==> src/rtl/mem_arbiter.sv <==
// mem_arbiter: arbitrates an instruction-fetch read port and a data
// load/store port onto one single-ported synchronous memory.
// Ties are broken round-robin. Each access runs IDLE -> ACCESS ->
// (WAIT x READ_LAT, loads only) -> RESP -> IDLE. Every output is registered.
//
// Ports
//   clk, rst_b                     clock, async active-low reset
//   i_req, i_addr                  fetch request / address (held until i_gnt)
//   i_gnt, i_valid, i_rdata        fetch grant pulse, data-valid pulse, word
//   d_req, d_we, d_addr, d_wdata   data request, 1=store, address, store data
//   d_gnt, d_valid, d_rdata        data grant pulse, done/valid pulse, load word
//   mem_read, mem_write            memory strobes (ACCESS cycle only)
//   mem_addr, mem_din, mem_dout    memory address, write data, read data
//   busy                           high whenever the FSM is not in IDLE
module mem_arbiter #(
   parameter int unsigned AW       = 9,
   parameter int unsigned DW       = 16,
   parameter int unsigned READ_LAT = 1
) (
   input  logic          clk,
   input  logic          rst_b,
   input  logic          i_req,
   input  logic [AW-1:0] i_addr,
   output logic          i_gnt,
   output logic          i_valid,
   output logic [DW-1:0] i_rdata,
   input  logic          d_req,
   input  logic          d_we,
   input  logic [AW-1:0] d_addr,
   input  logic [DW-1:0] d_wdata,
   output logic          d_gnt,
   output logic          d_valid,
   output logic [DW-1:0] d_rdata,
   output logic          mem_read,
   output logic          mem_write,
   output logic [AW-1:0] mem_addr,
   output logic [DW-1:0] mem_din,
   input  logic [DW-1:0] mem_dout,
   output logic          busy
);

   localparam int unsigned CW = 2;

   typedef enum logic [1:0] {IDLE, ACCESS, WAIT, RESP} state_t;

   state_t        state_q, state_d;
   logic [CW-1:0] cnt_q, cnt_d;
   logic          port_q, port_d;   // port being served: 1 = data, 0 = fetch
   logic          we_q, we_d;
   logic          last_q, last_d;   // last served port: 1 = data, 0 = fetch

   logic          i_gnt_d, i_valid_d, d_gnt_d, d_valid_d;
   logic          mem_read_d, mem_write_d, busy_d;
   logic [AW-1:0] mem_addr_d;
   logic [DW-1:0] mem_din_d, i_rdata_d, d_rdata_d;
   logic          pick_d, pick_i;

   // State and output registers
   always_ff @(posedge clk or negedge rst_b) begin
      if (!rst_b) begin
         state_q   <= IDLE;
         cnt_q     <= '0;
         port_q    <= 1'b0;
         we_q      <= 1'b0;
         last_q    <= 1'b0;
         i_gnt     <= 1'b0;
         i_valid   <= 1'b0;
         i_rdata   <= '0;
         d_gnt     <= 1'b0;
         d_valid   <= 1'b0;
         d_rdata   <= '0;
         mem_read  <= 1'b0;
         mem_write <= 1'b0;
         mem_addr  <= '0;
         mem_din   <= '0;
         busy      <= 1'b0;
      end else begin
         state_q   <= state_d;
         cnt_q     <= cnt_d;
         port_q    <= port_d;
         we_q      <= we_d;
         last_q    <= last_d;
         i_gnt     <= i_gnt_d;
         i_valid   <= i_valid_d;
         i_rdata   <= i_rdata_d;
         d_gnt     <= d_gnt_d;
         d_valid   <= d_valid_d;
         d_rdata   <= d_rdata_d;
         mem_read  <= mem_read_d;
         mem_write <= mem_write_d;
         mem_addr  <= mem_addr_d;
         mem_din   <= mem_din_d;
         busy      <= busy_d;
      end
   end

   // Round-robin pick: data wins a tie unless it was served last
   assign pick_d = d_req && (!i_req || !last_q);
   assign pick_i = i_req && !pick_d;

   // Next-state and next-output logic
   always_comb begin
      state_d     = state_q;
      cnt_d       = cnt_q;
      port_d      = port_q;
      we_d        = we_q;
      last_d      = last_q;
      i_gnt_d     = 1'b0;
      i_valid_d   = 1'b0;
      d_gnt_d     = 1'b0;
      d_valid_d   = 1'b0;
      mem_read_d  = 1'b0;
      mem_write_d = 1'b0;
      mem_addr_d  = mem_addr;
      mem_din_d   = mem_din;
      i_rdata_d   = i_rdata;
      d_rdata_d   = d_rdata;

      unique case (state_q)
         IDLE: begin
            if (pick_d) begin
               state_d     = ACCESS;
               port_d      = 1'b1;
               we_d        = d_we;
               last_d      = 1'b1;
               d_gnt_d     = 1'b1;
               mem_addr_d  = d_addr;
               mem_write_d = d_we;
               mem_read_d  = !d_we;
               if (d_we) mem_din_d = d_wdata;
            end else if (pick_i) begin
               state_d    = ACCESS;
               port_d     = 1'b0;
               we_d       = 1'b0;
               last_d     = 1'b0;
               i_gnt_d    = 1'b1;
               mem_addr_d = i_addr;
               mem_read_d = 1'b1;
            end
         end
         ACCESS: begin
            if (we_q) begin
               state_d   = RESP;
               d_valid_d = 1'b1;
            end else begin
               state_d = WAIT;
               cnt_d   = CW'(READ_LAT - 1);
            end
         end
         WAIT: begin
            // mem_dout is valid in the last WAIT cycle; capture it on exit
            if (cnt_q == '0) begin
               state_d = RESP;
               if (port_q) begin
                  d_valid_d = 1'b1;
                  d_rdata_d = mem_dout;
               end else begin
                  i_valid_d = 1'b1;
                  i_rdata_d = mem_dout;
               end
            end else begin
               cnt_d = cnt_q - CW'(1);
            end
         end
         RESP: state_d = IDLE;
         default: state_d = IDLE;
      endcase

      busy_d = (state_d != IDLE);
   end

endmodule

==> config.mk <==
export PLATFORM = ihp-sg13g2
export DESIGN_NAME = mem_arbiter
export DESIGN_NICKNAME = d
export VERILOG_FILES = /design/src/rtl/mem_arbiter.sv
export SDC_FILE = /design/constraint.sdc
export NUM_CORES = 1
export LEC_CHECK = 0
export BUFFER_PORTS_ARGS = -buffer_cell sg13g2_buf_2
export CORE_UTILIZATION = 40
export CTS_BUF_LIST = sg13g2_buf_8 sg13g2_buf_16
export DETAILED_ROUTE_END_ITERATION = 8
export MAX_ROUTING_LAYER = Metal4
export PLACE_DENSITY = 0.68
export SETUP_SLACK_MARGIN = 0.3
export SLEW_MARGIN = 30
export SYNTH_ARGS = -nofsm -noshare
export SYNTH_HDL_FRONTEND = slang
export SYNTH_SLANG_ARGS = --single-unit
==> constraint.sdc <==
create_clock -name clk -period 1.2 [get_ports clk]
set_input_delay 0.06 -clock clk [delete_from_list [all_inputs] [get_ports clk]]
set_output_delay 0.06 -clock clk [all_outputs]
set_load 0.02 [all_outputs]
==> results.py, run 1 <==
metrics = {
    "timing": {
        "fmax_mhz": 1070,
        "finalHoldViolCount": 0,
        "drv_fanout": 1,
        "skew_ns": 0.00243,
        "report.final.slew_viol_count": 0,
        "rsz0062_at_grt": "yes",
        "period_share": 0.781,
        "tightest_slew_ns": 0.225,
        "max_slew_margin": 0.910,
        "setup_violations": 0,
        "period_minus_slack_ns": 0.937,
        "final.setup.tns_ns": 0,
    },
    "logic_synthesis": {
        "postSynthAreaPerCell_um2": 24.3,
        "synthesis.area_um2": 5260,
        "syn_nets": 272,
        "synth_cells": 217,
        "yosys.cell_types.count": 22,
        "ys_seq_elements": 70,
        "synth_ff_type": "dfrbpq_1",
        "seq_area_frac_synth": 0.652,
        "ys.warnings.count": 1,
    },
    "worst_setup_path": {
        "r2r_end": "i_rdata[15]",
        "reg2reg_from": "cnt_q[1]",
        "startpoint_type": "flop",
        "critPathMaxFanout": 8,
        "ff2ff_setup_slack_ns": 0.26,
        "crit_type": "reg -> reg",
        "arrival_ns": 1.10,
        "reg2reg_depth": 5,
        "critical_path_required_ns": 1.37,
        "worstSetupEndpointType": "flop",
        "setup.worst_path.end": "i_rdata[15]",
        "cp-startpoint": "cnt_q[1]",
    },
    "finish": {
        "drive_above_1_share": 0.379,
        "diodes": 0,
        "fill_cells": 563,
        "final_util": 0.663,
        "final_nets": 485,
        "syn2layout_area_growth_pct": 57.7,
    },
    "detailed_routing": {
        "dr.first_iter.drc_count": 130,
        "drtPass1Iterations": 4,
        "routedWlPerCell_um": 28.3,
        "viasPerCell": 5.49,
        "vias": 2404,
        "drc": 0,
        "wirelength_um": 12400,
        "ant_nets": 0,
    },
    "global_route": {
        "grt_pass1_vias": 2615,
        "gr-total-overflow": 0,
        "grt_first_pass_wirelength_um": 18400,
        "grt_max_degree": 17,
        "track_usage": 0.105,
        "antenna_found_initial": 0,
    },
    "placed_design": {
        "portBuffers": 118,
        "dpl.hpwl_um": 8590,
        "gp_congestion": 0.651,
    },
    "pwr": {
        "netSwitchingPower_w": 0.00276,
        "peakVddDrop_mv": 11.8,
        "p_int_w": 0.00841,
        "p_comb_frac": 0.295,
        "pwr-share-seq": 0.452,
        "p_leak_nw": 352,
        "p_per_area_nw_per_um2": 1350,
        "switching_share": 0.247,
        "p_clk_frac": 0.252,
    },
    "hold_path": {
        "hp-class": "in -> reg",
    },
    "die": {
        "die_h_um": 150,
        "pin_count": 119,
        "core_um2": 12500,
        "die_w_um": 150,
        "start_util": 0.420,
        "fp.dieArea_um2": 22400,
        "n_tap_cell": 0,
        "num_rows": 29,
    },
    "cts": {
        "path_clk_slew_ns": 0.03,
        "root_buffer": "buf_8",
        "cts_buffers": 17,
        "cts_tree": "done",
        "h-tree-depth": 4,
        "clockBufferDepth": 2,
        "clock_sinks": 70,
        "clk_latency_ns": 0.29,
    },
    "flow_run": {
        "maxCapViolCount": 0,
    },
    "status": {
        "outcome": "complete, but fails checks",
        "violations": "fanout limit",
    },
}
[synthesized netlist by cell type (all sizes together) (3+ instances only)]
cell     n  share of area
buf     13          0.031
inv     16          0.017
mux2    48           0.17
a21oi    4         0.0069
dfrbpq  70           0.65
and2    12          0.021
a22oi    9          0.019
nor2     3         0.0048
o21ai   12          0.021
a221oi   9          0.025
nand3    5         0.0086
nand2    6         0.0083
[cell type report]
type / instances / area [um2] / share of cell area
timing repair buffer: 207 / 2380 / 0.287
clock inverter: 10 / 54.4 / 0.00656
clock buffer: 17 / 749 / 0.0903
multi-input combinational: 118 / 1590 / 0.192
inverter: 16 / 87.1 / 0.0105
sequential: 70 / 3440 / 0.414
[cell families (layout without fill, tap and decap cells)]
kind of cell	after synthesis	count (layout)	share of synthesized area
flops	70	70	0.652
mux	48	48	0.165
simple gates	35	35	0.0617
compound gates	34	34	0.0709
buf+inv	29	250	0.0476
xor+xnor	1	1	0.00276
[sequential cells by signal, summed over array words and instances (netlist names), 2 cells and up]
| signal | cells |
|---|---|
| state_q | 2 |
| mem_addr | 9 |
| cnt_q | 2 |
| i_rdata | 16 |
| mem_din | 16 |
| d_rdata | 16 |
[cell usage in the layout (no fill, tap or decap)]
master,count
nand2_2,2
nand3b_1,1
and2_2,1
nand2b_1,2
buf_4,4
or2_1,2
nor2_2,1
a22oi_1,9
buf_2,127
and2_1,11
nand2_1,4
mux2_1,48
dfrbpq_2,5
buf_1,24
a21oi_1,4
nand4_1,1
nor3_2,1
nor2_1,2
o21ai_1,12
a221oi_1,9
nand3_1,5
dlygate4sd3_1,44
and3_1,2
inv_1,26
buf_16,20
xor2_1,1
buf_8,5
dfrbpq_1,65
[how the worst min path moves through the flow]
stage	cells past startpoint	from	to
2_1_floorplan	1	i_req	i_gnt
3_3_place_gp	3	i_addr[4]	mem_addr[4]
3_5_place_dp	3	i_addr[4]	mem_addr[4]
4_1_cts	3	d_we	mem_read
5_1_grt	3	d_we	mem_read
6_report	3	d_we	mem_read
[repair_timing]
| item | CTS | global route |
|---|---|---|
| setup buffers | 8 | 5 |
| pin swaps | 4 | 7 |
| gates resized for setup | 14 | 22 |
| endpoints found under the setup margin | 53 | 54 |
| hold endpoints to repair | 62 | 0 |
| hold buffers | 44 | 0 |
[worst max-delay path, stage by stage, from the launching register on]
cell,delay (ns)
dfrbpq_2,0.19
nor3_2,0.15
nand3b_1,0.13
buf_4,0.13
buf_16,0.09
mux2_1,0.13
[power by group through the flow]
stage	clock network, W	registers (W)	logic, W
2_1_floorplan	0	0.00557	0.00126
3_5_place_dp	0	0.00507	0.00284
4_1_cts	0.00286	0.00504	0.00305
5_1_grt	0.00296	0.00515	0.00354
3_3_place_gp	0	0.00504	0.00280
6_report	0.00282	0.00505	0.00330
[per-stage QoR]
| step | total power (W) | setup WS (ns) | instance area, um2 | std cells | hold WS (ns) |
|---|---|---|---|---|---|
| 6_report | 0.0112 | 0.263 | 8300 | 438 | 0.0553 |
| 5_1_grt | 0.0117 | 0.239 | 8300 | 438 | 0.0585 |
| 4_1_cts | 0.0110 | 0.300 | 8090 | 433 | 0.0285 |
| 3_5_place_dp | 0.00790 | 0.123 | 6450 | 354 | 0.241 |
| 3_3_place_gp | 0.00784 | 0.155 | 6450 | 354 | 0.240 |
| 2_1_floorplan | 0.00683 | 0.293 | 5330 | 217 | 0.150 |
[routing by layer]
metal   vias up  share of wire  wire length (um)  global-route usage
Metal3       55           0.37              4590               0.102
Metal1     1259              -                 -                   -
Metal2     1090           0.61              7560               0.213
Metal4        0          0.021               257                   0
Metal5        -              0                 0                   -
(Power assumes the default switching activity.)
==> run 2: changes to the inputs <==
--- a/config.mk
+++ b/config.mk
@@ -10,7 +10,7 @@
 export CTS_BUF_LIST = sg13g2_buf_8 sg13g2_buf_16
 export DETAILED_ROUTE_END_ITERATION = 8
 export MAX_ROUTING_LAYER = Metal4
-export PLACE_DENSITY = 0.68
+export PLACE_DENSITY = 0.7
 export SETUP_SLACK_MARGIN = 0.3
 export SLEW_MARGIN = 30
 export SYNTH_ARGS = -nofsm -noshare
==> constraint.sdc (replaced) <==
create_clock -name clk -period 0.85 [get_ports clk]
set_input_delay 0.0425 -clock clk [delete_from_list [all_inputs] [get_ports clk]]
set_output_delay 0.0425 -clock clk [all_outputs]
set_load 0.02 [all_outputs]
==> run 2 against run 1 <==
- utilization rose by 15 points
- the flow finishes with violations (fanout limit, setup timing)
- largest cell class is now buffers
- clock skew rose by 0.0018 ns
- flip-flop and latch count unchanged
- highest routed layer unchanged
- global-route usage rose by 3.5 points
- largest power group is now combinational cells
==> results.py, run 2 (synthesized netlist as in run 1, its figures left out) <==
metrics = {
    "status": {
        "outcome": "complete, but fails checks",
        "violations": "fanout limit, setup timing",
    },
    "cts": {
        "clockBufferDepth": 2,
        "clock_sinks": 70,
        "cts_tree": "done",
        "cts_buffers": 17,
        "h-tree-depth": 4,
        "path_clk_slew_ns": 0.03,
        "clk_latency_ns": 0.29,
        "root_buffer": "buf_8",
    },
    "worst_setup_path": {
        "critPathMaxFanout": 8,
        "reg2reg_from": "state_q[1]",
        "slowest_delay_ns": 0.22,
        "startpoint_type": "flop",
        "worstSetupEndpointType": "flop",
        "crit_chain": "buf_2, nand3b_1, buf_4, buf_16, mux2_1",
        "crit_type": "reg -> reg",
        "crit_buf_inv": 3,
        "cp-startpoint": "state_q[1]",
        "path_delay_family": "buffers and inverters",
        "arrival_ns": 1.16,
        "critical_path_required_ns": 1.01,
        "crit_slowest_cell": "dfrbpq_2",
    },
    "die": {
        "die_h_um": 150,
        "num_rows": 29,
        "core_um2": 12500,
        "fp.dieArea_um2": 22400,
        "n_tap_cell": 0,
        "start_util": 0.420,
        "die_w_um": 150,
        "pin_count": 119,
    },
    "detailed_routing": {
        "wirelength_um": 17800,
        "ant_nets": 0,
        "routedWlPerCell_um": 34.6,
        "dr.first_iter.drc_count": 290,
        "drtPass1Iterations": 4,
        "viasPerCell": 5.93,
        "vias": 3055,
        "drc": 0,
    },
    "pwr": {
        "p_int_w": 0.0149,
        "peakVddDrop_mv": 22.7,
        "pwr-share-seq": 0.388,
        "p_leak_nw": 301,
        "p_per_area_nw_per_um2": 1970,
        "netSwitchingPower_w": 0.00513,
        "switching_share": 0.257,
        "p_comb_frac": 0.408,
        "p_clk_frac": 0.203,
    },
    "global_route": {
        "grt_first_pass_wirelength_um": 24100,
        "antenna_found_initial": 0,
        "grt_pass1_vias": 3019,
        "gr-total-overflow": 0,
        "track_usage": 0.140,
        "grt_max_degree": 17,
    },
    "finish": {
        "final_nets": 562,
        "syn2layout_area_growth_pct": 92.9,
        "seqCellArea_um2": 3550,
        "final_common_cell": "buf_8",
        "reg.largest.list": "d_rdata (16), i_rdata (16), mem_din (16)",
        "fill_cells": 365,
        "diodes": 0,
        "drive_above_1_share": 0.501,
        "multi_input_area_um2": 1630,
        "final_cell_mix": "85 x buf_8, 80 x buf_1, 69 x buf_2",
    },
    "placed_design": {
        "dpl.hpwl_um": 8940,
        "post-place-ws_ns": -0.0677,
        "portBuffers": 118,
        "gp_congestion": 0.655,
    },
    "timing": {
        "max_slew_margin": 0.913,
        "skew_ns": 0.00421,
        "report.final.slew_viol_count": 0,
        "setup_violations": 60,
        "period_minus_slack_ns": 1.00,
        "finalHoldViolCount": 0,
        "fmax_mhz": 999,
        "drv_fanout": 1,
        "tightest_slew_ns": 0.219,
        "worst_slack_ns": -0.151,
        "period_share": 1.18,
        "final.setup.tns_ns": -4.90,
        "rsz0062_at_grt": "yes",
    },
    "hold_path": {
        "hp-class": "in -> async",
    },
    "flow_run": {
        "maxCapViolCount": 0,
    },
}
run 2: worst paths after layout:
| path | to | slack (ns) | cells past startpoint |
|---|---|---|---|
| worst max-delay path | i_rdata[10] | -0.15 | 5 |
| worst min-delay path | last_q | 0.02 | 1 |
| worst max register to register | i_rdata[10] | -0.15 | 5 |
| worst min register to register | mem_addr[7] | 0.33 | 2 |
| max in group asynchronous | d_rdata[10] | 0.52 | 3 |
| min in group clk | mem_read | 0.08 | 3 |
run 2: cell type report:
cell class	instances	area share
Inverter	16	0.0102
Clock buffer	17	0.0738
Sequential cell	70	0.350
Timing Repair Buffer	284	0.401
Multi-Input combinational cell	118	0.160
Clock inverter	10	0.00536
run 2: stage by stage:
stage | instance area [um2] | power [W] | utilization | std cells | hold WS (ns)
floorplan | 5400 | 0.00976 | - | 217 | 0.140
global placement | 6670 | 0.0113 | 0.533 | 367 | 0.225
detailed placement | 6670 | 0.0114 | 0.533 | 367 | 0.229
CTS | 9790 | 0.0188 | 0.782 | 487 | 0.0145
global route | 10200 | 0.0207 | 0.811 | 515 | 0.0263
finish | 10200 | 0.0200 | 0.811 | 515 | 0.0242
run 2: what timing repair did:
| item | CTS | global route |
|---|---|---|
| pin swaps | 8 | 10 |
| setup endpoints to repair | 134 | 134 |
| hold endpoints to repair | 59 | 0 |
| gates resized for setup | 149 | 29 |
| setup buffers | 49 | 28 |
| hold buffers | 44 | 0 |
run 2: layer usage:
layer | vias up | global-route usage | wire length [um]
Metal1 | 1409 | - | -
Metal2 | 1496 | 0.307 | 10900
Metal3 | 150 | 0.115 | 5910
Metal4 | 0 | 0.00473 | 1080
Metal5 | - | - | 0
run 2: power groups by stage:
stage               Clock (W)  Sequential, W  Combinational, W
floorplan                   0        0.00786           0.00190
global placement            0        0.00713           0.00418
detailed placement          0        0.00713           0.00428
CTS                   0.00401        0.00762           0.00719
global route          0.00422        0.00787           0.00861
finish                0.00407        0.00777           0.00817
==> run 3: changes to the inputs <==
--- a/config.mk
+++ b/config.mk
@@ -6,11 +6,13 @@
 export NUM_CORES = 1
 export LEC_CHECK = 0
 export BUFFER_PORTS_ARGS = -buffer_cell sg13g2_buf_2
-export CORE_UTILIZATION = 40
+export CELL_PAD_IN_SITES_DETAIL_PLACEMENT = 1
+export CELL_PAD_IN_SITES_GLOBAL_PLACEMENT = 1
+export CORE_UTILIZATION = 36
 export CTS_BUF_LIST = sg13g2_buf_8 sg13g2_buf_16
 export DETAILED_ROUTE_END_ITERATION = 8
 export MAX_ROUTING_LAYER = Metal4
-export PLACE_DENSITY = 0.7
+export PLACE_DENSITY_LB_ADDON = 0.1
 export SETUP_SLACK_MARGIN = 0.3
 export SLEW_MARGIN = 30
 export SYNTH_ARGS = -nofsm -noshare
==> run 3 against run 2 <==
- the run still ends with fanout limit, setup timing unresolved
- die area grew 8.5%
- flip-flop and latch count is the same
- via count shrank 8.9%
- critical path depth grew 1
- count of clock-buffer cells in the layout is the same
- final cell count grew 0.58%
- register-to-register slack gained 0.02 ns
- clock skew grew 0.0047 ns
- combinational power shrank 2%
- sequential power is essentially flat
==> results.py, run 3 (synthesized netlist as in run 1, its figures left out) <==
metrics = {
    "finish": {
        "syn2layout_area_growth_pct": 94.6,
        "final_common_cell": "buf_8",
        "reg.largest.list": "d_rdata (16), i_rdata (16), mem_din (16)",
        "final_nets": 560,
        "diodes": 0,
        "drive_above_1_share": 0.496,
        "final_cell_mix": "80 x buf_8, 79 x buf_1, 66 x dfrbpq_2, 66 x buf_2, 48 x mux2_1",
    },
    "status": {
        "violations": "fanout limit, setup timing",
        "outcome": "complete, but fails checks",
    },
    "placed_design": {
        "post-place-ws_ns": -0.0594,
        "dpl.hpwl_um": 9170,
        "portBuffers": 118,
        "gp_congestion": 0.679,
    },
    "detailed_routing": {
        "routedWlPerCell_um": 33.5,
        "drc": 0,
        "wl_metal2_um": 10500,
        "drtPass1Iterations": 4,
        "dr.first_iter.drc_count": 153,
        "viasPerCell": 5.37,
        "vias": 2783,
        "wl_metal3_um": 6410,
        "wirelength_um": 17300,
        "wl_metal4_um": 379,
        "ant_nets": 0,
    },
    "die": {
        "num_rows": 31,
        "die_h_um": 156,
        "pin_count": 119,
        "die_w_um": 156,
        "start_util": 0.373,
        "n_tap_cell": 0,
        "core_um2": 14100,
        "fp.dieArea_um2": 24300,
    },
    "worst_setup_path": {
        "critPathMaxFanout": 7,
        "crit_type": "reg -> reg",
        "critical_path_required_ns": 1.00,
        "arrival_ns": 1.13,
        "worstSetupEndpointType": "flop",
        "startpoint_type": "flop",
    },
    "global_route": {
        "grt_max_degree": 17,
        "antenna_found_initial": 0,
        "grt_pass1_vias": 3025,
        "grt_first_pass_wirelength_um": 23600,
        "track_usage": 0.124,
        "gr-total-overflow": 0,
    },
    "cts": {
        "root_buffer": "buf_8",
        "path_clk_slew_ns": 0.03,
        "h-tree-depth": 4,
        "clock_sinks": 70,
        "cts_buffers": 17,
        "clk_latency_ns": 0.29,
        "clockBufferDepth": 2,
        "cts_tree": "done",
    },
    "timing": {
        "period_share": 1.16,
        "fmax_mhz": 1020,
        "drv_fanout": 1,
        "rsz0062_at_grt": "yes",
        "setup_violations": 58,
        "tightest_slew_ns": 0.168,
        "report.final.slew_viol_count": 0,
        "max_slew_margin": 0.933,
        "period_minus_slack_ns": 0.983,
        "worst_slack_ns": -0.133,
        "worst_hold_slack_ns": 0.0157,
        "skew_ns": 0.00887,
        "finalHoldViolCount": 0,
    },
    "flow_run": {
        "maxCapViolCount": 0,
    },
    "hold_path": {
        "hp-class": "in -> reg",
    },
    "pwr": {
        "p_per_area_nw_per_um2": 1940,
        "p_leak_nw": 324,
        "peakVddDrop_mv": 23.5,
    },
}
## run 3: cell count changes in the layout (fill, tap and decap cells not counted), sizes merged
cell | previous run | this run
buf | 257 | 255
inv | 26 | 31
## run 3: worst paths after layout
check                            from          end  slack, ns  cells after the start
min in group asynchronous       rst_b  d_rdata[15]       0.04                      2
min                              d_we     mem_read       0.02                      3
max reg2reg                state_q[0]  mem_addr[3]      -0.13                      6
max in group asynchronous       rst_b   mem_din[0]       0.47                      2
min reg2reg                      we_q         we_q       0.31                      2
max                        state_q[0]  mem_addr[3]      -0.13                      6
## run 3: worst max-delay path, stage by stage (launching register included)
cell and delay [ns]:
dfrbpq_2 0.20, buf_1 0.11, buf_8 0.10, or2_1 0.13
buf_4 0.09, a221oi_1 0.11, a22oi_1 0.12
## run 3: repair_timing
action	in CTS	in global routing
hold endpoints to repair	61	0
setup endpoints to repair	134	134
resized for setup	151	27
hold buffers	44	0
cloned	0	0
pin swaps	8	8
setup buffers	53	24
## run 3: through the flow
step | util | setup TNS (ns) | instances | power, W | instance area [um2]
2_1_floorplan | - | -1.31 | 217 | 0.00976 | 5400
3_3_place_gp | 0.471 | -0.752 | 365 | 0.0114 | 6640
3_5_place_dp | 0.471 | -2.47 | 365 | 0.0114 | 6640
4_1_cts | 0.700 | -0.0475 | 494 | 0.0190 | 9880
5_1_grt | 0.725 | -6.32 | 518 | 0.0207 | 10200
6_report | 0.725 | -3.54 | 518 | 0.0199 | 10200
## run 3: layout make-up
| type | count | area, um2 |
|---|---|---|
| multi-input cells | 118 | 1620 |
| fillers | 753 | 3880 |
| clock inverters | 15 | 81.6 |
| repair buffers | 282 | 4140 |
| inverters | 16 | 96.2 |
| flip-flops and latches | 70 | 3550 |
| clock buffers | 17 | 749 |
## run 3: per-layer routing
metal,share of wire,track usage,vias up
Metal4,0.022,0.00282,0
Metal5,0,-,-
Metal2,0.61,0.255,1325
Metal1,-,-,1412
Metal3,0.37,0.117,46
## run 3: report_power, final
| group | internal, W | switching, W |
|---|---|---|
| combinational | 0.00517 | 0.00285 |
| clock | 0.00287 | 0.00126 |
| sequential | 0.00688 | 0.000887 |
